This run uses the ASAP7 PDK with modified .lib files. The gates' delay, capacitance and power values were changed, so the results differ from those of the original ASAP7. The other PDK files (.lef, .gds, wire RC) are unchanged.

**src/rtl/sweep_pkg.sv**
```systemverilog
// Shared types and helpers for the truth table sweeper.
package sweep_pkg;

    typedef enum logic [1:0] {
        IDLE,
        RUN,
        DONE
    } sweep_state_t;

    function automatic int vec_count(input int n);
        return 1 << n;
    endfunction

endpackage

```
**src/rtl/sweep_settle_timer.sv**
```systemverilog
// Loadable down-counter that spaces vector drive and sample edges.
module sweep_settle_timer
    import sweep_pkg::*;
#(
    parameter int SETTLE = 1
) (
    input  logic clk,
    input  logic rst,
    input  logic load,
    input  logic en,
    output logic zero
);

    localparam int W = (SETTLE > 0) ? $clog2(SETTLE + 1) : 1;

    logic [W-1:0] cnt_q;
    logic [W-1:0] cnt_d;

    always_comb begin
        cnt_d = cnt_q;
        if (load) begin
            cnt_d = W'(SETTLE);
        end else if (en && cnt_q != '0) begin
            cnt_d = cnt_q - W'(1);
        end
    end

    always_ff @(posedge clk or posedge rst) begin
        if (rst) begin
            cnt_q <= '0;
        end else begin
            cnt_q <= cnt_d;
        end
    end

    assign zero = (cnt_q == '0);

endmodule

```
**src/rtl/truth_table_sweeper.sv**
```systemverilog
// Exhaustive stimulus/response checker for a small combinational DUT.
// Define TRUTH_TABLE_SWEEPER_LOG_EN to expose the measured table on obs_table.
module truth_table_sweeper
    import sweep_pkg::*;
#(
    parameter int                      N_IN   = 3,
    parameter int                      SETTLE = 1,
    parameter logic [(1<<N_IN)-1:0]    EXPECT = 8'hE8
) (
    input  logic              clk,
    input  logic              rst,
    input  logic              start,
    output logic [N_IN-1:0]   dut_in,
    input  logic              dut_out,
    output logic              busy,
    output logic              done,
    output logic              pass,
    output logic [N_IN:0]     err_count,
    output logic              first_fail_valid,
    output logic [N_IN-1:0]   first_fail_idx
`ifdef TRUTH_TABLE_SWEEPER_LOG_EN
    ,
    output logic [(1<<N_IN)-1:0] obs_table
`endif
);

    localparam int NV = vec_count(N_IN);
    localparam logic [N_IN-1:0] LAST = N_IN'(NV - 1);

    sweep_state_t    state_q, state_d;
    logic [N_IN-1:0] idx_q, idx_d;
    logic [N_IN:0]   err_q, err_d;
    logic            ffv_q, ffv_d;
    logic [N_IN-1:0] ffi_q, ffi_d;
    logic            tmr_load, tmr_en, tmr_zero;
    logic            mismatch;
`ifdef TRUTH_TABLE_SWEEPER_LOG_EN
    logic [NV-1:0]   obs_q, obs_d;
`endif

    sweep_settle_timer #(
        .SETTLE (SETTLE)
    ) u_timer (
        .clk  (clk),
        .rst  (rst),
        .load (tmr_load),
        .en   (tmr_en),
        .zero (tmr_zero)
    );

    assign mismatch = (dut_out != EXPECT[idx_q]);

    always_comb begin
        state_d  = state_q;
        idx_d    = idx_q;
        err_d    = err_q;
        ffv_d    = ffv_q;
        ffi_d    = ffi_q;
        tmr_load = 1'b0;
        tmr_en   = 1'b0;
`ifdef TRUTH_TABLE_SWEEPER_LOG_EN
        obs_d    = obs_q;
`endif
        unique case (state_q)
            IDLE, DONE: begin
                if (start) begin
                    state_d  = RUN;
                    idx_d    = '0;
                    err_d    = '0;
                    ffv_d    = 1'b0;
                    ffi_d    = '0;
                    tmr_load = 1'b1;
`ifdef TRUTH_TABLE_SWEEPER_LOG_EN
                    obs_d    = '0;
`endif
                end
            end
            RUN: begin
                if (!tmr_zero) begin
                    tmr_en = 1'b1;
                end else begin
                    if (mismatch) begin
                        err_d = err_q + (N_IN+1)'(1);
                    end
                    // Only the lowest failing index is kept.
                    if (mismatch && !ffv_q) begin
                        ffv_d = 1'b1;
                        ffi_d = idx_q;
                    end
`ifdef TRUTH_TABLE_SWEEPER_LOG_EN
                    obs_d[idx_q] = dut_out;
`endif
                    if (idx_q == LAST) begin
                        state_d = DONE;
                    end else begin
                        idx_d    = idx_q + N_IN'(1);
                        tmr_load = 1'b1;
                    end
                end
            end
            default: begin
                state_d = IDLE;
            end
        endcase
    end

    always_ff @(posedge clk or posedge rst) begin
        if (rst) begin
            state_q <= IDLE;
            idx_q   <= '0;
            err_q   <= '0;
            ffv_q   <= 1'b0;
            ffi_q   <= '0;
        end else begin
            state_q <= state_d;
            idx_q   <= idx_d;
            err_q   <= err_d;
            ffv_q   <= ffv_d;
            ffi_q   <= ffi_d;
        end
    end

`ifdef TRUTH_TABLE_SWEEPER_LOG_EN
    always_ff @(posedge clk or posedge rst) begin
        if (rst) begin
            obs_q <= '0;
        end else begin
            obs_q <= obs_d;
        end
    end

    assign obs_table = obs_q;
`endif

    // The sweep index register is the stimulus itself.
    assign dut_in           = idx_q;
    assign busy             = (state_q == RUN);
    assign done             = (state_q == DONE);
    assign pass             = done && (err_q == '0);
    assign err_count        = err_q;
    assign first_fail_valid = ffv_q;
    assign first_fail_idx   = ffi_q;

endmodule

```
**config.mk**
```make
export PLATFORM = asap7
export DESIGN_NAME = truth_table_sweeper
export DESIGN_NICKNAME = d
export VERILOG_FILES = /design/src/rtl/sweep_pkg.sv /design/src/rtl/sweep_settle_timer.sv /design/src/rtl/truth_table_sweeper.sv
export SDC_FILE = /design/constraint.sdc
export NUM_CORES = 1
export LEC_CHECK = 0
export BUFFER_PORTS_ARGS = -buffer_cell BUFx2_ASAP7_75t_R
export CAP_MARGIN = 20
export CORE_MARGIN = 1.2
export CORE_UTILIZATION = 45
export CORNER = TC
export DETAILED_ROUTE_END_ITERATION = 12
export PLACE_DENSITY = 0.73
export SLEW_MARGIN = 15
export SYNTH_ARGS = -nofsm -noshare
export SYNTH_HDL_FRONTEND = slang
export SYNTH_SLANG_ARGS = --single-unit
export TC_NLDM_LIB_FILES = /design/modified/asap7sc7p5t_AO_RVT_TT_nldm_211120.lib /design/modified/asap7sc7p5t_INVBUF_RVT_TT_nldm_220122.lib /design/modified/asap7sc7p5t_OA_RVT_TT_nldm_211120.lib /design/modified/asap7sc7p5t_SIMPLE_RVT_TT_nldm_211120.lib /design/modified/asap7sc7p5t_SEQ_RVT_TT_nldm_220123.lib
```
**constraint.sdc**
```tcl
# times in ps, capacitances in fF
create_clock -name clk -period 660 [get_ports clk]
set_input_delay 66 -clock clk [delete_from_list [all_inputs] [get_ports clk]]
set_output_delay 66 -clock clk [all_outputs]
set_load 1 [all_outputs]
```
**asap7_excerpts/config.mk**
```make
# Excerpt of asap7/config.mk
# The design's config.mk overrides what is set with ?=.
export DONT_USE_CELLS          = *x1p*_ASAP7* *xp*_ASAP7*
export DONT_USE_CELLS          += SDF* ICG*
export IO_PLACER_H             ?= M4
export IO_PLACER_V             ?= M5
export MIN_ROUTING_LAYER       ?= M2
export MIN_CLK_ROUTING_LAYER   ?= M4
export MAX_ROUTING_LAYER       ?= M7
```
**asap7_excerpts/tech.lef**
```lef
# Excerpt of asap7/lef/asap7_tech_1x_201209.lef
LAYER M1
  TYPE ROUTING ;
  DIRECTION VERTICAL ;
  PITCH 0.036 ;
  WIDTH 0.018 ;
END M1
LAYER M2
  TYPE ROUTING ;
  DIRECTION HORIZONTAL ;
  WIDTH 0.018 ;
  PITCH 0.045 0.036 ;
END M2
LAYER M3
  TYPE ROUTING ;
  DIRECTION VERTICAL ;
  PITCH 0.036 ;
  WIDTH 0.018 ;
END M3
LAYER M4
  TYPE ROUTING ;
  DIRECTION HORIZONTAL ;
  PITCH 0.048 ;
  WIDTH 0.024 ;
END M4
LAYER M5
  TYPE ROUTING ;
  DIRECTION VERTICAL ;
  PITCH 0.048 ;
  WIDTH 0.024 ;
END M5
LAYER M6
  TYPE ROUTING ;
  DIRECTION HORIZONTAL ;
  PITCH 0.064 ;
  WIDTH 0.032 ;
END M6
LAYER M7
  TYPE ROUTING ;
  DIRECTION VERTICAL ;
  PITCH 0.064 ;
  WIDTH 0.032 ;
  TYPE ROUTING ;
  DIRECTION VERTICAL ;
END M7
# Excerpt of asap7/lef/asap7sc7p5t_28_R_1x_220121a.lef
SITE asap7sc7p5t
  CLASS CORE ;
  SIZE 0.054 BY 0.270 ;
END asap7sc7p5t
```
**asap7_excerpts/setRC.tcl**
```tcl
# Excerpt of asap7/setRC.tcl
# Resistance in kohm and capacitance in fF, per um of wire. Final timing uses extracted values instead.
set_layer_rc -layer M2 -resistance 4.62311E-02 -capacitance 1.84542E-01
set_layer_rc -layer M3 -resistance 3.63251E-02 -capacitance 1.53955E-01
set_layer_rc -layer M4 -resistance 2.03083E-02 -capacitance 1.89434E-01
set_layer_rc -layer M5 -resistance 1.93005E-02 -capacitance 1.71593E-01
set_layer_rc -layer M6 -resistance 1.18619E-02 -capacitance 1.76146E-01
set_layer_rc -layer M7 -resistance 1.25311E-02 -capacitance 1.47030E-01
set_wire_rc -signal -resistance 3.23151E-02 -capacitance 1.73323E-01
set_wire_rc -clock -resistance 5.13971E-02 -capacitance 1.44549E-01
```
**asap7_excerpts/modified/cells.lib**
```liberty
/* modified .lib: these are not the original PDK's values */
/* An excerpt, not the whole library; the values are the modified ones that the flow read. Cells:
   for some kinds of gate, the type with the most total area after synthesis of run 1. It also
   covers part of the worst setup path after layout of run 1. Some of that path's arcs have their
   delay table, with only the index points near the path's slews and loads. The other tables are
   samples, cut to their first index points. All files have the units and conditions of the first.
   Other cells, attributes and tables are omitted. */
/* /design/modified/asap7sc7p5t_AO_RVT_TT_nldm_211120.lib (modified) */
library (asap7sc7p5t_AO_RVT_TT_nldm_211120) {
  delay_model : table_lookup;
  capacitive_load_unit (1,ff);
  leakage_power_unit : "1pW";
  time_unit : "1ps";
  voltage_unit : "1V";
  nom_voltage : 0.7;
  lu_table_template (delay_template_7x7_x1) {
    variable_1 : input_net_transition;
    variable_2 : total_output_net_capacitance;
  }
  power_lut_template (power_template_7x7_x1) {
    variable_1 : input_transition_time;
    variable_2 : total_output_net_capacitance;
  }
  cell (AO32x1_ASAP7_75t_R) {
    area : 0.11664;
    leakage_power () {
      value : 44.0108;
    }
    pin (Y) {
      direction : output;
      function : "(A1 * A2 * A3) + (B1 * B2)";
      max_capacitance : 46.08;
      timing () {
        related_pin : "A1";
        timing_sense : positive_unate;
        timing_type : combinational;
        cell_rise (delay_template_7x7_x1) {
          index_1 ("5, 10");
          index_2 ("0.72, 1.44, 2.88");
          values ( \
            "33.2994, 38.8222, 48.4986", \
            "35.2455, 40.8491, 50.5219" \
          );
        }
      }
      internal_power () {
        related_pin : "B2";
        when : "(!A1 * !A2 * !A3 * B1)";
        rise_power (power_template_7x7_x1) {
          index_1 ("5, 10");
          index_2 ("0.72, 1.44");
          values ( \
            "0.0647218, 0.0670692", \
            "0.0631317, 0.065452" \
          );
        }
      }
    }
    pin (A1) {
      direction : input;
      capacitance : 0.396895;
    }
    pin (A2) {
      direction : input;
      capacitance : 0.329329;
    }
    pin (A3) {
      direction : input;
      capacitance : 0.367608;
    }
    pin (B1) {
      direction : input;
      capacitance : 0.35001;
    }
    pin (B2) {
      direction : input;
      capacitance : 0.316895;
    }
  }
}
/* /design/modified/asap7sc7p5t_INVBUF_RVT_TT_nldm_220122.lib (modified) */
library (asap7sc7p5t_INVBUF_RVT_TT_nldm_211120) {
  lu_table_template (delay_template_7x7_x1) {
    variable_1 : input_net_transition;
    variable_2 : total_output_net_capacitance;
  }
  power_lut_template (power_template_7x7_x1) {
    variable_1 : input_transition_time;
    variable_2 : total_output_net_capacitance;
  }
  cell (BUFx2_ASAP7_75t_R) {
    area : 0.0729;
    leakage_power () {
      value : 53.2061;
    }
    pin (Y) {
      direction : output;
      function : "A";
      max_capacitance : 92.16;
      timing () {
        related_pin : "A";
        timing_sense : positive_unate;
        timing_type : combinational;
        cell_rise (delay_template_7x7_x1) {
          index_1 ("20, 40");
          index_2 ("1.44, 2.88, 5.76");
          values ( \
            "30.2025, 34.7004, 42.8877", \
            "37.5756, 42.2144, 50.4871" \
          );
        }
      }
    }
    pin (A) {
      direction : input;
      capacitance : 0.528936;
    }
  }
  cell (INVx1_ASAP7_75t_R) {
    area : 0.04374;
    leakage_power () {
      value : 31.7185;
    }
    pin (Y) {
      direction : output;
      function : "!A";
      max_capacitance : 46.08;
      timing () {
        related_pin : "A";
        timing_sense : negative_unate;
        timing_type : combinational;
        cell_rise (delay_template_7x7_x1) {
          index_1 ("20, 40, 80, 160");
          index_2 ("2.88, 5.76");
          values ( \
            "28.7839, 44.1422", \
            "38.4011, 54.3482", \
            "52.6874, 73.8747", \
            "72.163, 101.688" \
          );
        }
      }
      internal_power () {
        related_pin : "A";
        rise_power (power_template_7x7_x1) {
          index_1 ("5, 10, 20");
          index_2 ("0.72, 1.44");
          values ( \
            "0.110634, 0.113529", \
            "0.105776, 0.108507", \
            "0.104072, 0.105798" \
          );
        }
      }
    }
    pin (A) {
      direction : input;
      capacitance : 0.483544;
    }
  }
}
/* /design/modified/asap7sc7p5t_OA_RVT_TT_nldm_211120.lib (modified) */
library (asap7sc7p5t_OA_RVT_TT_nldm_211120) {
  lu_table_template (delay_template_7x7_x1) {
    variable_1 : input_net_transition;
    variable_2 : total_output_net_capacitance;
  }
  cell (OAI21x1_ASAP7_75t_R) {
    area : 0.11664;
    leakage_power () {
      value : 50.4306;
    }
    pin (Y) {
      direction : output;
      function : "(!A1 * !A2) + (!B)";
      max_capacitance : 46.08;
      timing () {
        related_pin : "A1";
        timing_sense : negative_unate;
        timing_type : combinational;
        cell_rise (delay_template_7x7_x1) {
          index_1 ("5, 10, 20");
          index_2 ("0.72, 1.44");
          values ( \
            "15.0841, 19.2448", \
            "17.299, 21.5014", \
            "21.893, 26.3136" \
          );
        }
      }
    }
    pin (A1) {
      direction : input;
      capacitance : 0.88992;
    }
    pin (A2) {
      direction : input;
      capacitance : 0.761998;
    }
    pin (B) {
      direction : input;
      capacitance : 1.00055;
    }
  }
}
/* /design/modified/asap7sc7p5t_SIMPLE_RVT_TT_nldm_211120.lib (modified) */
library (asap7sc7p5t_SIMPLE_RVT_TT_nldm_211120) {
  lu_table_template (delay_template_7x7_x1) {
    variable_1 : input_net_transition;
    variable_2 : total_output_net_capacitance;
  }
  cell (AND2x2_ASAP7_75t_R) {
    area : 0.08748;
    pin (Y) {
      direction : output;
      function : "(A * B)";
      max_capacitance : 92.16;
      timing () {
        related_pin : "A";
        timing_sense : positive_unate;
        timing_type : combinational;
        cell_rise (delay_template_7x7_x1) {
          index_1 ("40, 80");
          index_2 ("1.44, 2.88");
          values ( \
            "40.5129, 46.0048", \
            "48.7726, 54.4998" \
          );
        }
      }
    }
    pin (A) {
      direction : input;
      capacitance : 0.352828;
    }
    pin (B) {
      direction : input;
      capacitance : 0.384215;
    }
  }
  cell (AND3x1_ASAP7_75t_R) {
    area : 0.08748;
    leakage_power () {
      value : 42.3192;
    }
    pin (Y) {
      direction : output;
      function : "(A * B * C)";
      max_capacitance : 46.08;
    }
    pin (A) {
      direction : input;
      capacitance : 0.430521;
    }
    pin (B) {
      direction : input;
      capacitance : 0.403701;
    }
    pin (C) {
      direction : input;
      capacitance : 0.403172;
    }
  }
  cell (AND5x1_ASAP7_75t_R) {
    area : 0.11664;
    pin (Y) {
      direction : output;
      function : "(A * B * C * D * E)";
      max_capacitance : 368.64;
      timing () {
        related_pin : "E";
        timing_sense : positive_unate;
        timing_type : combinational;
        cell_rise (delay_template_7x7_x1) {
          index_1 ("20, 40");
          index_2 ("5.76, 11.52, 23.04");
          values ( \
            "94.8126, 130.115, 198.611", \
            "98.6416, 133.972, 202.479" \
          );
        }
      }
    }
    pin (A) {
      direction : input;
      capacitance : 0.376281;
    }
    pin (B) {
      direction : input;
      capacitance : 0.341393;
    }
    pin (C) {
      direction : input;
      capacitance : 0.340716;
    }
    pin (D) {
      direction : input;
      capacitance : 0.341766;
    }
    pin (E) {
      direction : input;
      capacitance : 0.368668;
    }
  }
  cell (MAJx2_ASAP7_75t_R) {
    area : 0.13122;
    leakage_power () {
      value : 78.6564;
    }
    pin (Y) {
      direction : output;
      function : "(A * B) + (A * C) + (B * C)";
      max_capacitance : 92.16;
      timing () {
        related_pin : "A";
        timing_sense : positive_unate;
        timing_type : combinational;
        cell_rise (delay_template_7x7_x1) {
          index_1 ("5, 10, 20");
          index_2 ("1.44, 2.88, 5.76");
          values ( \
            "25.5136, 30.0409, 37.7279", \
            "27.2504, 31.7687, 39.4553", \
            "31.0587, 35.5593, 43.2451" \
          );
        }
      }
    }
    pin (A) {
      direction : input;
      capacitance : 0.675308;
    }
    pin (B) {
      direction : input;
      capacitance : 1.27431;
    }
    pin (C) {
      direction : input;
      capacitance : 1.08368;
    }
  }
  cell (NAND2x1_ASAP7_75t_R) {
    area : 0.08748;
    leakage_power () {
      value : 51.0919;
    }
    pin (Y) {
      direction : output;
      function : "(!A) + (!B)";
      max_capacitance : 46.08;
      timing () {
        related_pin : "A";
        timing_sense : negative_unate;
        timing_type : combinational;
        cell_rise (delay_template_7x7_x1) {
          index_1 ("5, 10, 20");
          index_2 ("0.72, 1.44");
          values ( \
            "11.9337, 15.3425", \
            "13.9064, 17.4271", \
            "18.1133, 21.5677" \
          );
        }
      }
    }
    pin (A) {
      direction : input;
      capacitance : 0.950576;
    }
    pin (B) {
      direction : input;
      capacitance : 0.950718;
    }
  }
  cell (NOR2x1_ASAP7_75t_R) {
    area : 0.08748;
    leakage_power () {
      value : 28.722;
    }
    pin (Y) {
      direction : output;
      function : "(!A * !B)";
      max_capacitance : 46.08;
      timing () {
        related_pin : "A";
        timing_sense : negative_unate;
        timing_type : combinational;
        cell_rise (delay_template_7x7_x1) {
          index_1 ("5, 10, 20");
          index_2 ("0.72, 1.44, 2.88");
          values ( \
            "18.4224, 23.9914, 34.9625", \
            "21.4069, 27.0199, 38.0481", \
            "26.1456, 32.3914, 43.4787" \
          );
        }
      }
    }
    pin (A) {
      direction : input;
      capacitance : 0.911238;
    }
    pin (B) {
      direction : input;
      capacitance : 0.925634;
    }
  }
  cell (OR3x1_ASAP7_75t_R) {
    area : 0.08748;
    leakage_power () {
      value : 62.2355;
    }
    pin (Y) {
      direction : output;
      function : "(A) + (B) + (C)";
      max_capacitance : 46.08;
      timing () {
        related_pin : "A";
        timing_sense : positive_unate;
        timing_type : combinational;
        cell_rise (delay_template_7x7_x1) {
          index_1 ("5, 10, 20");
          index_2 ("0.72, 1.44, 2.88");
          values ( \
            "15.5665, 19.147, 25.9514", \
            "17.5271, 21.1008, 27.916", \
            "20.8908, 24.4732, 31.2959" \
          );
        }
      }
    }
    pin (A) {
      direction : input;
      capacitance : 0.591509;
    }
    pin (B) {
      direction : input;
      capacitance : 0.553062;
    }
    pin (C) {
      direction : input;
      capacitance : 0.553348;
    }
  }
  cell (TIEHIx1_ASAP7_75t_R) {
    area : 0.04374;
    leakage_power () {
      value : 0.438416;
    }
    pin (H) {
      direction : output;
      function : "1";
    }
  }
  cell (XNOR2x2_ASAP7_75t_R) {
    area : 0.16038;
    leakage_power () {
      value : 141.922;
    }
    pin (Y) {
      direction : output;
      function : "(A * B) + (!A * !B)";
      max_capacitance : 92.16;
      timing () {
        related_pin : "A";
        timing_sense : positive_unate;
        timing_type : combinational;
        when : "B";
        cell_rise (delay_template_7x7_x1) {
          index_1 ("5, 10");
          index_2 ("1.44, 2.88");
          values ( \
            "27.2598, 31.8603", \
            "28.6971, 33.297" \
          );
        }
      }
    }
    pin (A) {
      direction : input;
      capacitance : 0.797577;
    }
    pin (B) {
      direction : input;
      capacitance : 0.771085;
    }
  }
}
/* /design/modified/asap7sc7p5t_SEQ_RVT_TT_nldm_220123.lib (modified) */
library (asap7sc7p5t_SEQ_RVT_TT_nldm_220123) {
  lu_table_template (delay_template_7x7) {
    variable_1 : input_net_transition;
    variable_2 : total_output_net_capacitance;
  }
  power_lut_template (passive_power_template_7x1) {
    variable_1 : input_transition_time;
  }
  cell (DFFASRHQNx1_ASAP7_75t_R) {
    area : 0.37908;
    leakage_power () {
      value : 112.536;
    }
    pin (QN) {
      direction : output;
      function : "IQN";
      max_capacitance : 46.08;
      timing () {
        related_pin : "CLK";
        timing_sense : non_unate;
        timing_type : rising_edge;
        cell_fall (delay_template_7x7) {
          index_1 ("20, 40");
          index_2 ("1.44, 2.88, 5.76, 11.52");
          values ( \
            "77.7568, 88.9366, 105.457, 132.052", \
            "84.7247, 95.9079, 112.434, 139.047" \
          );
        }
      }
    }
    pin (CLK) {
      direction : input;
      capacitance : 0.481415;
      internal_power () {
        when : "(!D * !RESETN * !SETN * !QN)";
        rise_power (passive_power_template_7x1) {
          index_1 ("5, 10");
          values ( \
            "0.226962, 0.224492" \
          );
        }
      }
    }
    pin (D) {
      direction : input;
      capacitance : 0.584146;
    }
    pin (RESETN) {
      direction : input;
      capacitance : 0.769382;
    }
    pin (SETN) {
      direction : input;
      capacitance : 1.12263;
    }
    ff (IQN,IQNN) {
      clear : "!SETN";
      clocked_on : "CLK";
      next_state : "!D";
      preset : "!RESETN";
    }
  }
}
```
(results with the modified .lib)
; ---- The excerpt's cells in the synthesized netlist of run 1
[synth_cells_by_type]
columns = cell, n, total_area_um2
row1 = DFFASRHQNx1, 14, 5.307
row2 = AO32x1, 7, 0.816
row3 = INVx1, 17, 0.744
row4 = NOR2x1, 7, 0.612
row5 = AND3x1, 5, 0.437
row6 = BUFx2, 5, 0.364
row7 = AND2x2, 4, 0.350
row8 = OR3x1, 4, 0.350
row9 = OAI21x1, 2, 0.233
row10 = XNOR2x2, 1, 0.160
row11 = MAJx2, 1, 0.131
row12 = AND5x1, 1, 0.117
row13 = NAND2x1, 1, 0.087
row14 = TIEHIx1, 1, 0.044
row15 = types not in the excerpt (11), 21, 2.231
row16 = total, 91, 11.985

; ---- Cell delays on the worst setup path of the routed design of run 1
; Extracted parasitics: loads include the wires, and delays are computed at the effective capacitance, not at the whole load.
[layout_path_start]
kind = register to output
launch_clock_arrival_ps = 60.1
[layout_arcs]
columns = cell, arc, edges, input_wire_delay_ps, in_slew_ps, fanout, load_fF, cell_delay_ps, t_out_ps
row1 = DFFASRHQNx1, CLK to QN, rise to fall, 0.0, 36.8, 6, 3.95, 100.7, 160.8
row2 = INVx1, A to Y, fall to rise, 0.3, 57.4, 7, 4.04, 51.8, 212.9
row3 = AND2x2, A to Y, rise to rise, 0.4, 66.2, 3, 1.68, 46.8, 260.1
row4 = AND5x1, E to Y, rise to rise, 0.1, 21.0, 1, 0.60, 63.3, 323.5
row5 = BUFx2, A to Y, rise to rise, 0.0, 24.4, 1, 1.18, 31.0, 354.5
[layout_path_end]
arrival_ps = 354.7
required_ps = 594.0
slack_ps = 239.3

(results with the modified .lib)
==> results of run 1 <==
-- worst max-delay path: cells and delay by family (launching register included) --
| kind | cells | cell delay (ps) |
|---|---|---|
| flops | 1 | 101 |
| buf+inv | 2 | 83 |
| simple gates | 2 | 110 |
-- worst max path at each step --
stage | from | to | slack (ps) | cells past startpoint
floorplan | dut_in[2]$_DFFE_PP0P_ | err_count[2]$_DFFE_PP0P_ | 343 | 5
global placement | state_q[1]$_DFFE_PP0P_ | pass | 322 | 4
detailed placement | state_q[1]$_DFFE_PP0P_ | pass | 315 | 4
CTS | state_q[1]$_DFFE_PP0P_ | pass | 241 | 4
global route | state_q[1]$_DFFE_PP0P_ | pass | 227 | 4
finish | state_q[1]$_DFFE_PP0P_ | pass | 239 | 4
-- cells in the final DEF (no fill, tap or decap), types with 2 or more instances in the layout --
master,synthesis,final
OAI21x1,2,2
INVx1,17,17
AOI21x1,2,2
AND3x1,5,5
OR5x1,3,3
AO32x1,7,7
TIEHIx1,1,14
NOR2x1,7,7
OR3x1,4,4
AND2x2,4,4
DFFASRHQNx1,14,14
OA21x2,2,2
AO21x1,2,2
OR4x1,3,3
BUFx2,5,20
-- layout make-up --
type	instances	area, um2	area share [%]
Sequential cell	14	5.307	36.69
Multi-Input combinational cell	49	5.118	35.38
Timing Repair Buffer	17	1.239	8.569
Tap cell	36	1.050	7.258
Inverter	18	0.8019	5.544
Tie cell	14	0.6124	4.234
Clock buffer	4	0.3353	2.319
-- metal layers --
layer	vias to the layer above	routed length (um)	track usage, %
M3	57	109	9.788
M2	473	84	11.54
M6	0	0	0
M4	15	19	1.851
M1	343	-	-
M7	-	0	0
M5	0	11	2.261
-- power breakdown --
group | switching (W) | total, W | internal, W
logic | 0.0000300 | 0.0000536 | 0.0000237
registers | 0.0000119 | 0.0000417 | 0.0000298
clock network | 0.00000870 | 0.0000132 | 0.00000450
-- state kept, by name, indices dropped and copies added, names as in the netlist --
name	cells
err_count	4
dut_in	3
first_fail_valid	1
first_fail_idx	3
u_timer.cnt_q	1
state_q	2
-- cell families after synthesis --
kind of cell | count (synthesis) | synth area share (%)
DFF | 14 | 44.28
and+or+nand+nor | 28 | 21.78
adders and majority gates | 1 | 1.095
AOI/OAI and AO/OA | 18 | 17.15
buffers and inverters | 27 | 12.65
xor gates and xnor gates | 2 | 2.676
other | 1 | 0.3650
-- through the flow --
step / instances / total power, W
after floorplan: 104 / 0.00008744
after global routing: 152 / 0.0001146
final: 152 / 0.0001085
after global placement: 148 / 0.00009483
after detailed placement: 148 / 0.00009580
after CTS: 152 / 0.0001085
==> implementation parameters, run 1 <==
Parameter                              Value

Timing
  Max-slew violations ... 0
  Post-layout worst setup margin ... ~240 ps
  Unrepaired setup endpoints after global routing ... false
  Worst hold slack across all endpoints ... about 36 ps
  Final setup viols ... 0
  Total Negative Setup Slacks ... 0 ps
  Fmax ... about 2.4 GHz
  Measured slew at the worst slew-check pin ... ~160 ps
  Final critical-path required period ... around 420 ps
  Headroom to the max-slew limit ... between 40% and 50%
  Final hold viol count ... 0
  Worst Skew ... between 4 and 5 ps
  Fraction of the cycle the final worst path needs ... 63.74%

Place
  Weighted congestion reported at the end of routability-driven placement ... between 0.4 and 0.5
  Place WS ... 315.0 ps
  Port Buf Inserts ... 17
  Instance area at placement ... around 14 um2
  Half-perimeter wire length after detailed placement ... ~170 um

Yosys
  Synthesis Warnings ... 1
  Dominant register cell in the synthesized netlist ... DFFASRHQNx1
  Part of the Yosys area used for sequential elements ... between 40 and 50%
  Dominant cells by area after synthesis ... DFFASRHQNx1 (44%), AO32x1 (6.8%), INVx1 (6.2%), NOR2x1 (5.1%), AND3x1 (3.6%)
  Unique masters post-synth ... 25
  Synth Cell Area ... ~12 um2
  Ys async rst share ... between 90% and 100%
  Leading cell type by number of instances after synthesis ... INVx1
  Post-synth top area cell ... DFFASRHQNx1
  Avg Inst Size Synth ... around 0.13 um2
  Post-synth top area share ... between 40% and 50%
  Commonest cells in the synthesized netlist ... INVx1 (17), DFFASRHQNx1 (14), AO32x1 (7), NOR2x1 (7)
  Gate Count Post-Synth ... 91
  Total of flip-flops plus latches after synthesis ... 14

Floorplanning
  Die Footprint ... between 50 and 60 um2
  Chip height ... approximately 7.6 um
  Starting utilization of the core area ... 48.58%
  Number of rows created at floorplan ... 18
  Core footprint ... 24.67 um2
  Num ports ... 18
  Horizontal die dimension ... 7.560 um

Flow run
  Maxcap violations ... 0

Critical path
  Cell with the largest stage delay on the worst path ... DFFASRHQNx1
  Max incr delay on CP ... between 100 and 150 ps
  Setup crit end kind ... output port
  Data arrival at the endpoint of the critical path ... 355 ps
  Peak fanout along the critical path ... 7
  Required time of the critical path ... roughly 590 ps
  Setup CP Type ... flip-flop to output port
  Depth of the most critical reg-to-reg path ... 4
  Internal reg-to-reg setup slack ... between 300 and 400 ps
  Reg-to-reg endpoint ... err_count[3]$_DFFE_PP0P_
  Startpoint of the most critical register-to-register path ... dut_in[2]$_DFFE_PP0P_
  Series of cell instances along the critical path ... INVx1 -> AND2x2 -> AND5x1 -> BUFx2
  Startpoint class of the critical path ... flip-flop

Detailed routing
  Number of detailed-routing iterations run before antenna repair ... 2
  Average wire per cell in the routed design ... around 1.5 um
  Vias per Instance ... slightly below 6
  DR iter-0 viols ... 16
  Number of DRC violations after detailed routing ... 0
  Post-detailed-route count of antenna-violating nets ... 0
  Routed WL ... 225 um
  Via Count ... about 900

CTS
  Clk Latency, worst-skew pair ... ~60 ps
  Count of cells resized by post-cts repair ... 0
  Clock-pin slew on the worst setup and hold paths ... approximately 37 ps
  Number of H-tree levels ... 1
  Master cell of the clock root buffer ... BUFx2
  Setup bufs post-CTS ... 0
  CTS buffer count ... 3
  Largest buffer count on any clock path ... 2
  Number of buffers inserted by hold repair at cts ... 0
  Number of sinks driven by the clock tree ... 14
  Clock tree from TritonCTS ... built

Pwr
  Pwr/cell area ... ~7500 nW/um2
  Maximum resistive drop on vdd ... approximately 2.5 mV
  Cell leakage power ... a little under 4 nW

Finish
  Final design area excluding fillers ... approximately 14 um2
  Share of post-route cells with drive strength above 1 ... approximately 28%
  Utilization after layout ... approximately three fifths
  Count of filler cells inserted in the layout ... 139
  Final-stage net count ... roughly 120
  Final antenna diode count ... 0
  Layout area overhead ... 20.68%

Global routing
  Maximum number of pins on one net before global-route repair ... 15
  First-pass GRT wire length ... about 380 um
  Total routing usage reported by global routing ... 5.179%
  Number of global-route vias before repair ... slightly above 800
  GR Overflow Total ... 0

Worst hold path
  Hold/Removal Path Class ... input port to async pin

Outcome
  Status ... finished clean
(Power assumes the default switching activity.)
==> run 2, diff against run 1 <==
clock period = 440 ps   (was 660 ps; I/O delays follow)
(results with the modified .lib)
==> run 2 against run 1 <==
  * Cell count is 0.66% lower
  * Clock skew decreased by 0.47 ps
  * Count of clock-buffer cells in the layout decreased by 1
  * Worst setup slack worse by 190 ps
  * Utilization down 0.47 points
  * Power increased by 45%
  * Largest cell class unchanged
  * Highest routed layer unchanged
  * Critical path type unchanged
==> implementation parameters, run 2 (synthesis gave the netlist of run 1 again) <==
Parameter                              Value

Finish
  Count of filler cells inserted in the layout ... 155 (was 139)
  Largest register FFs ... 4 (unchanged)
  Final antenna diode count ... 0 (unchanged)
  Storage cell area ... 5.307 um2 (unchanged)
  Share of post-route cells with drive strength above 1 ... 27.83% (was 28.45%)
  Post-layout instance count excluding filler cells ... 151 (was 152)
  Most frequent cells in the layout ... BUFx2 (20), INVx1 (17), DFFASRHQNx1 (14), TIEHIx1 (14) (unchanged)
  Area used by multi-input combinational logic ... 5.118 um2 (unchanged)
  Layout area overhead ... 19.71% (was 20.68%)
  Commonest non-fill, non-tap cell in the layout ... BUFx2 (unchanged)
  Final design area excluding fillers ... 14.35 um2 (was 14.46 um2)
  Final-stage net count ... 121 (unchanged)

Detailed routing
  Number of DRC violations after detailed routing ... 0 (unchanged)
  Vias per Instance ... 5.709 (was 5.842)
  Sum of M4 wire segment lengths after detailed routing ... 15 um (was 19 um)
  Routed WL ... 212 um (was 225 um)
  Via Count ... 862 (was 888)
  Number of detailed-routing iterations run before antenna repair ... 3 (was 2)
  M3 Wirelength ... 106 um (was 109 um)
  Routed length on M2 ... 77 um (was 84 um)
  Post-detailed-route count of antenna-violating nets ... 0 (unchanged)
  Average wire per cell in the routed design ... 1.404 um (was 1.480 um)
  DR iter-0 viols ... 19 (was 16)

CTS
  Number of H-tree levels ... 1 (unchanged)
  Clk Latency, worst-skew pair ... 59 ps (was 60 ps)
  Master cell of the clock root buffer ... BUFx2 (unchanged)
  CTS buffer count ... 3 (unchanged)
  Setup bufs post-CTS ... 0 (unchanged)
  Clock tree from TritonCTS ... built (unchanged)
  Number of sinks driven by the clock tree ... 14 (unchanged)
  Clock-pin slew on the worst setup and hold paths ... 33 ps (was 37 ps)
  Number of buffers inserted by hold repair at cts ... 0 (unchanged)
  Largest buffer count on any clock path ... 2 (unchanged)
  Count of cells resized by post-cts repair ... 0 (unchanged)

Floorplanning
  Number of rows created at floorplan ... 18 (unchanged)
  Horizontal die dimension ... 7.560 um (unchanged)
  Starting utilization of the core area ... 48.58% (unchanged)
  Core footprint ... 24.67 um2 (unchanged)
  Chip height ... 7.560 um (unchanged)
  Die Footprint ... 57.15 um2 (unchanged)
  Num ports ... 18 (unchanged)

Place
  Post-placement cell count ... 148 (unchanged)
  Instance area at placement ... 14.13 um2 (unchanged)
  Port Buf Inserts ... 17 (unchanged)
  Weighted congestion reported at the end of routability-driven placement ... 0.4579 (was 0.4698)
  Half-perimeter wire length after detailed placement ... 166.2 um (was 171.4 um)

Pwr
  Share of total power in sequential cells ... 39.4% (was 38.4%)
  Maximum resistive drop on vdd ... 3.578 mV (was 2.507 mV)
  Part of the total power dissipated in the clock network ... 10.2% (was 12.2%)
  Portion of total power attributed to combinational logic ... 50.4% (was 49.4%)
  Cell leakage power ... 3.856 nW (was 3.909 nW)
  Total power ... 0.0001573 W (was 0.0001085 W)
  Switching share of power ... 46.32% (was 46.60%)
  Pwr/cell area ... 10970 nW/um2 (was 7503 nW/um2)
  Int Pwr ... 0.00008446 W (was 0.00005795 W)
  Switching power of the nets ... 0.00007287 W (was 0.00005057 W)

Timing
  Fraction of the cycle the final worst path needs ... between 80% and 90%
  Unrepaired setup endpoints after global routing ... false (unchanged)
  Worst hold slack across all endpoints ... 16.28 ps (was 35.84 ps)
  Fmax ... approximately 2.5 GHz
  Final hold viol count ... 0 (unchanged)
  Total Negative Setup Slacks ... 0 ps (unchanged)
  Worst Skew ... 3.768 ps (was 4.233 ps)
  Max-slew violations ... 0 (unchanged)
  Measured slew at the worst slew-check pin ... 164.7 ps (was 162.9 ps)
  Final critical-path required period ... 394.1 ps
  Final setup viols ... 0 (unchanged)
  Headroom to the max-slew limit ... 48.54% (was 49.09%)

Critical path
  Peak fanout along the critical path ... 7 (unchanged)
  Required time of the critical path ... 396 ps (was 594 ps)
  Max incr delay on CP ... 99 ps (was 101 ps)
  Setup crit end kind ... output port (unchanged)
  Cell with the largest stage delay on the worst path ... DFFASRHQNx1 (unchanged)
  Setup CP Type ... flip-flop to output port (unchanged)
  Series of cell instances along the critical path ... INVx1 -> AND2x2 -> AND5x1 -> BUFx2 (unchanged)
  Data arrival at the endpoint of the critical path ... 350 ps (was 355 ps)
  Startpoint class of the critical path ... flip-flop (unchanged)

Worst hold path
  Hold/Removal Path Class ... input port to async pin (unchanged)

Global routing
  Maximum number of pins on one net before global-route repair ... 15 (unchanged)
  Total routing usage reported by global routing ... 4.942% (was 5.179%)
  First-pass GRT wire length ... 362 um (was 384 um)
  GR Overflow Total ... 0 (unchanged)
  Number of global-route vias before repair ... 811 (was 821)

Flow run
  Maxcap violations ... 0 (unchanged)

Outcome
  Status ... finished clean (unchanged)
## run 2: cell type report
type	count	area share [%]
sequential	14	36.99
multi-input combinational	49	35.67
timing repair buffer	17	8.638
tie	14	4.268
inverter	18	5.589
clock buffer	3	1.524
tap	36	7.317
## run 2: layer usage
metal	track usage, %	vias to the layer above	part of all wire [%]
M1	-	342	-
M2	10.37	460	36
M3	9.299	45	50
M4	1.637	15	7.1
M5	3.063	0	5.7
M6	0	0	0
M7	0	-	0
## run 2: final timing paths
| check | startpoint | endpoint | cells after the start | slack (ps) |
|---|---|---|---|---|
| min reg2reg | u_timer.cnt_q$_DFFE_PP0P_ | state_q[0]$_DFFE_PP0P_ | 1 | 88 |
| min in group clk | start | state_q[1]$_DFFE_PP0P_ | 3 | 20 |
| max in group asynchronous | rst | state_q[0]$_DFFE_PP0P_ | 2 | 389 |
| max | state_q[1]$_DFFE_PP0P_ | pass | 4 | 46 |
| max reg2reg | dut_in[2]$_DFFE_PP0P_ | err_count[2]$_DFFE_PP0P_ | 4 | 121 |
| min | rst | first_fail_valid$_DFFE_PP0P_ | 2 | 16 |
## run 2: stage by stage
| stage | utilization, % | setup WS [ps] |
|---|---|---|
| 2_1_floorplan | - | 123.5 |
| 3_3_place_gp | 57.27 | 123.1 |
| 3_5_place_dp | 57.27 | 118.6 |
| 4_1_cts | 58.16 | 46.12 |
| 5_1_grt | 58.16 | 32.16 |
| 6_report | 58.16 | 45.86 |
## run 2: power groups by stage
stage	Clock, W	Sequential, W	Combinational, W
after global routing	0.0000179	0.0000638	0.0000861
after CTS	0.0000167	0.0000621	0.0000802
after floorplan	0	0.0000605	0.0000707
after global placement	0	0.0000628	0.0000794
after detailed placement	0	0.0000633	0.0000799
final	0.0000161	0.0000620	0.0000793
## run 2: critical path, delay by kind of cell, from the launching register on
| family | cells | cell delay (ps) |
|---|---|---|
| buffers and inverters | 2 | 82 |
| DFF | 1 | 99 |
| and+or+nand+nor | 2 | 110 |
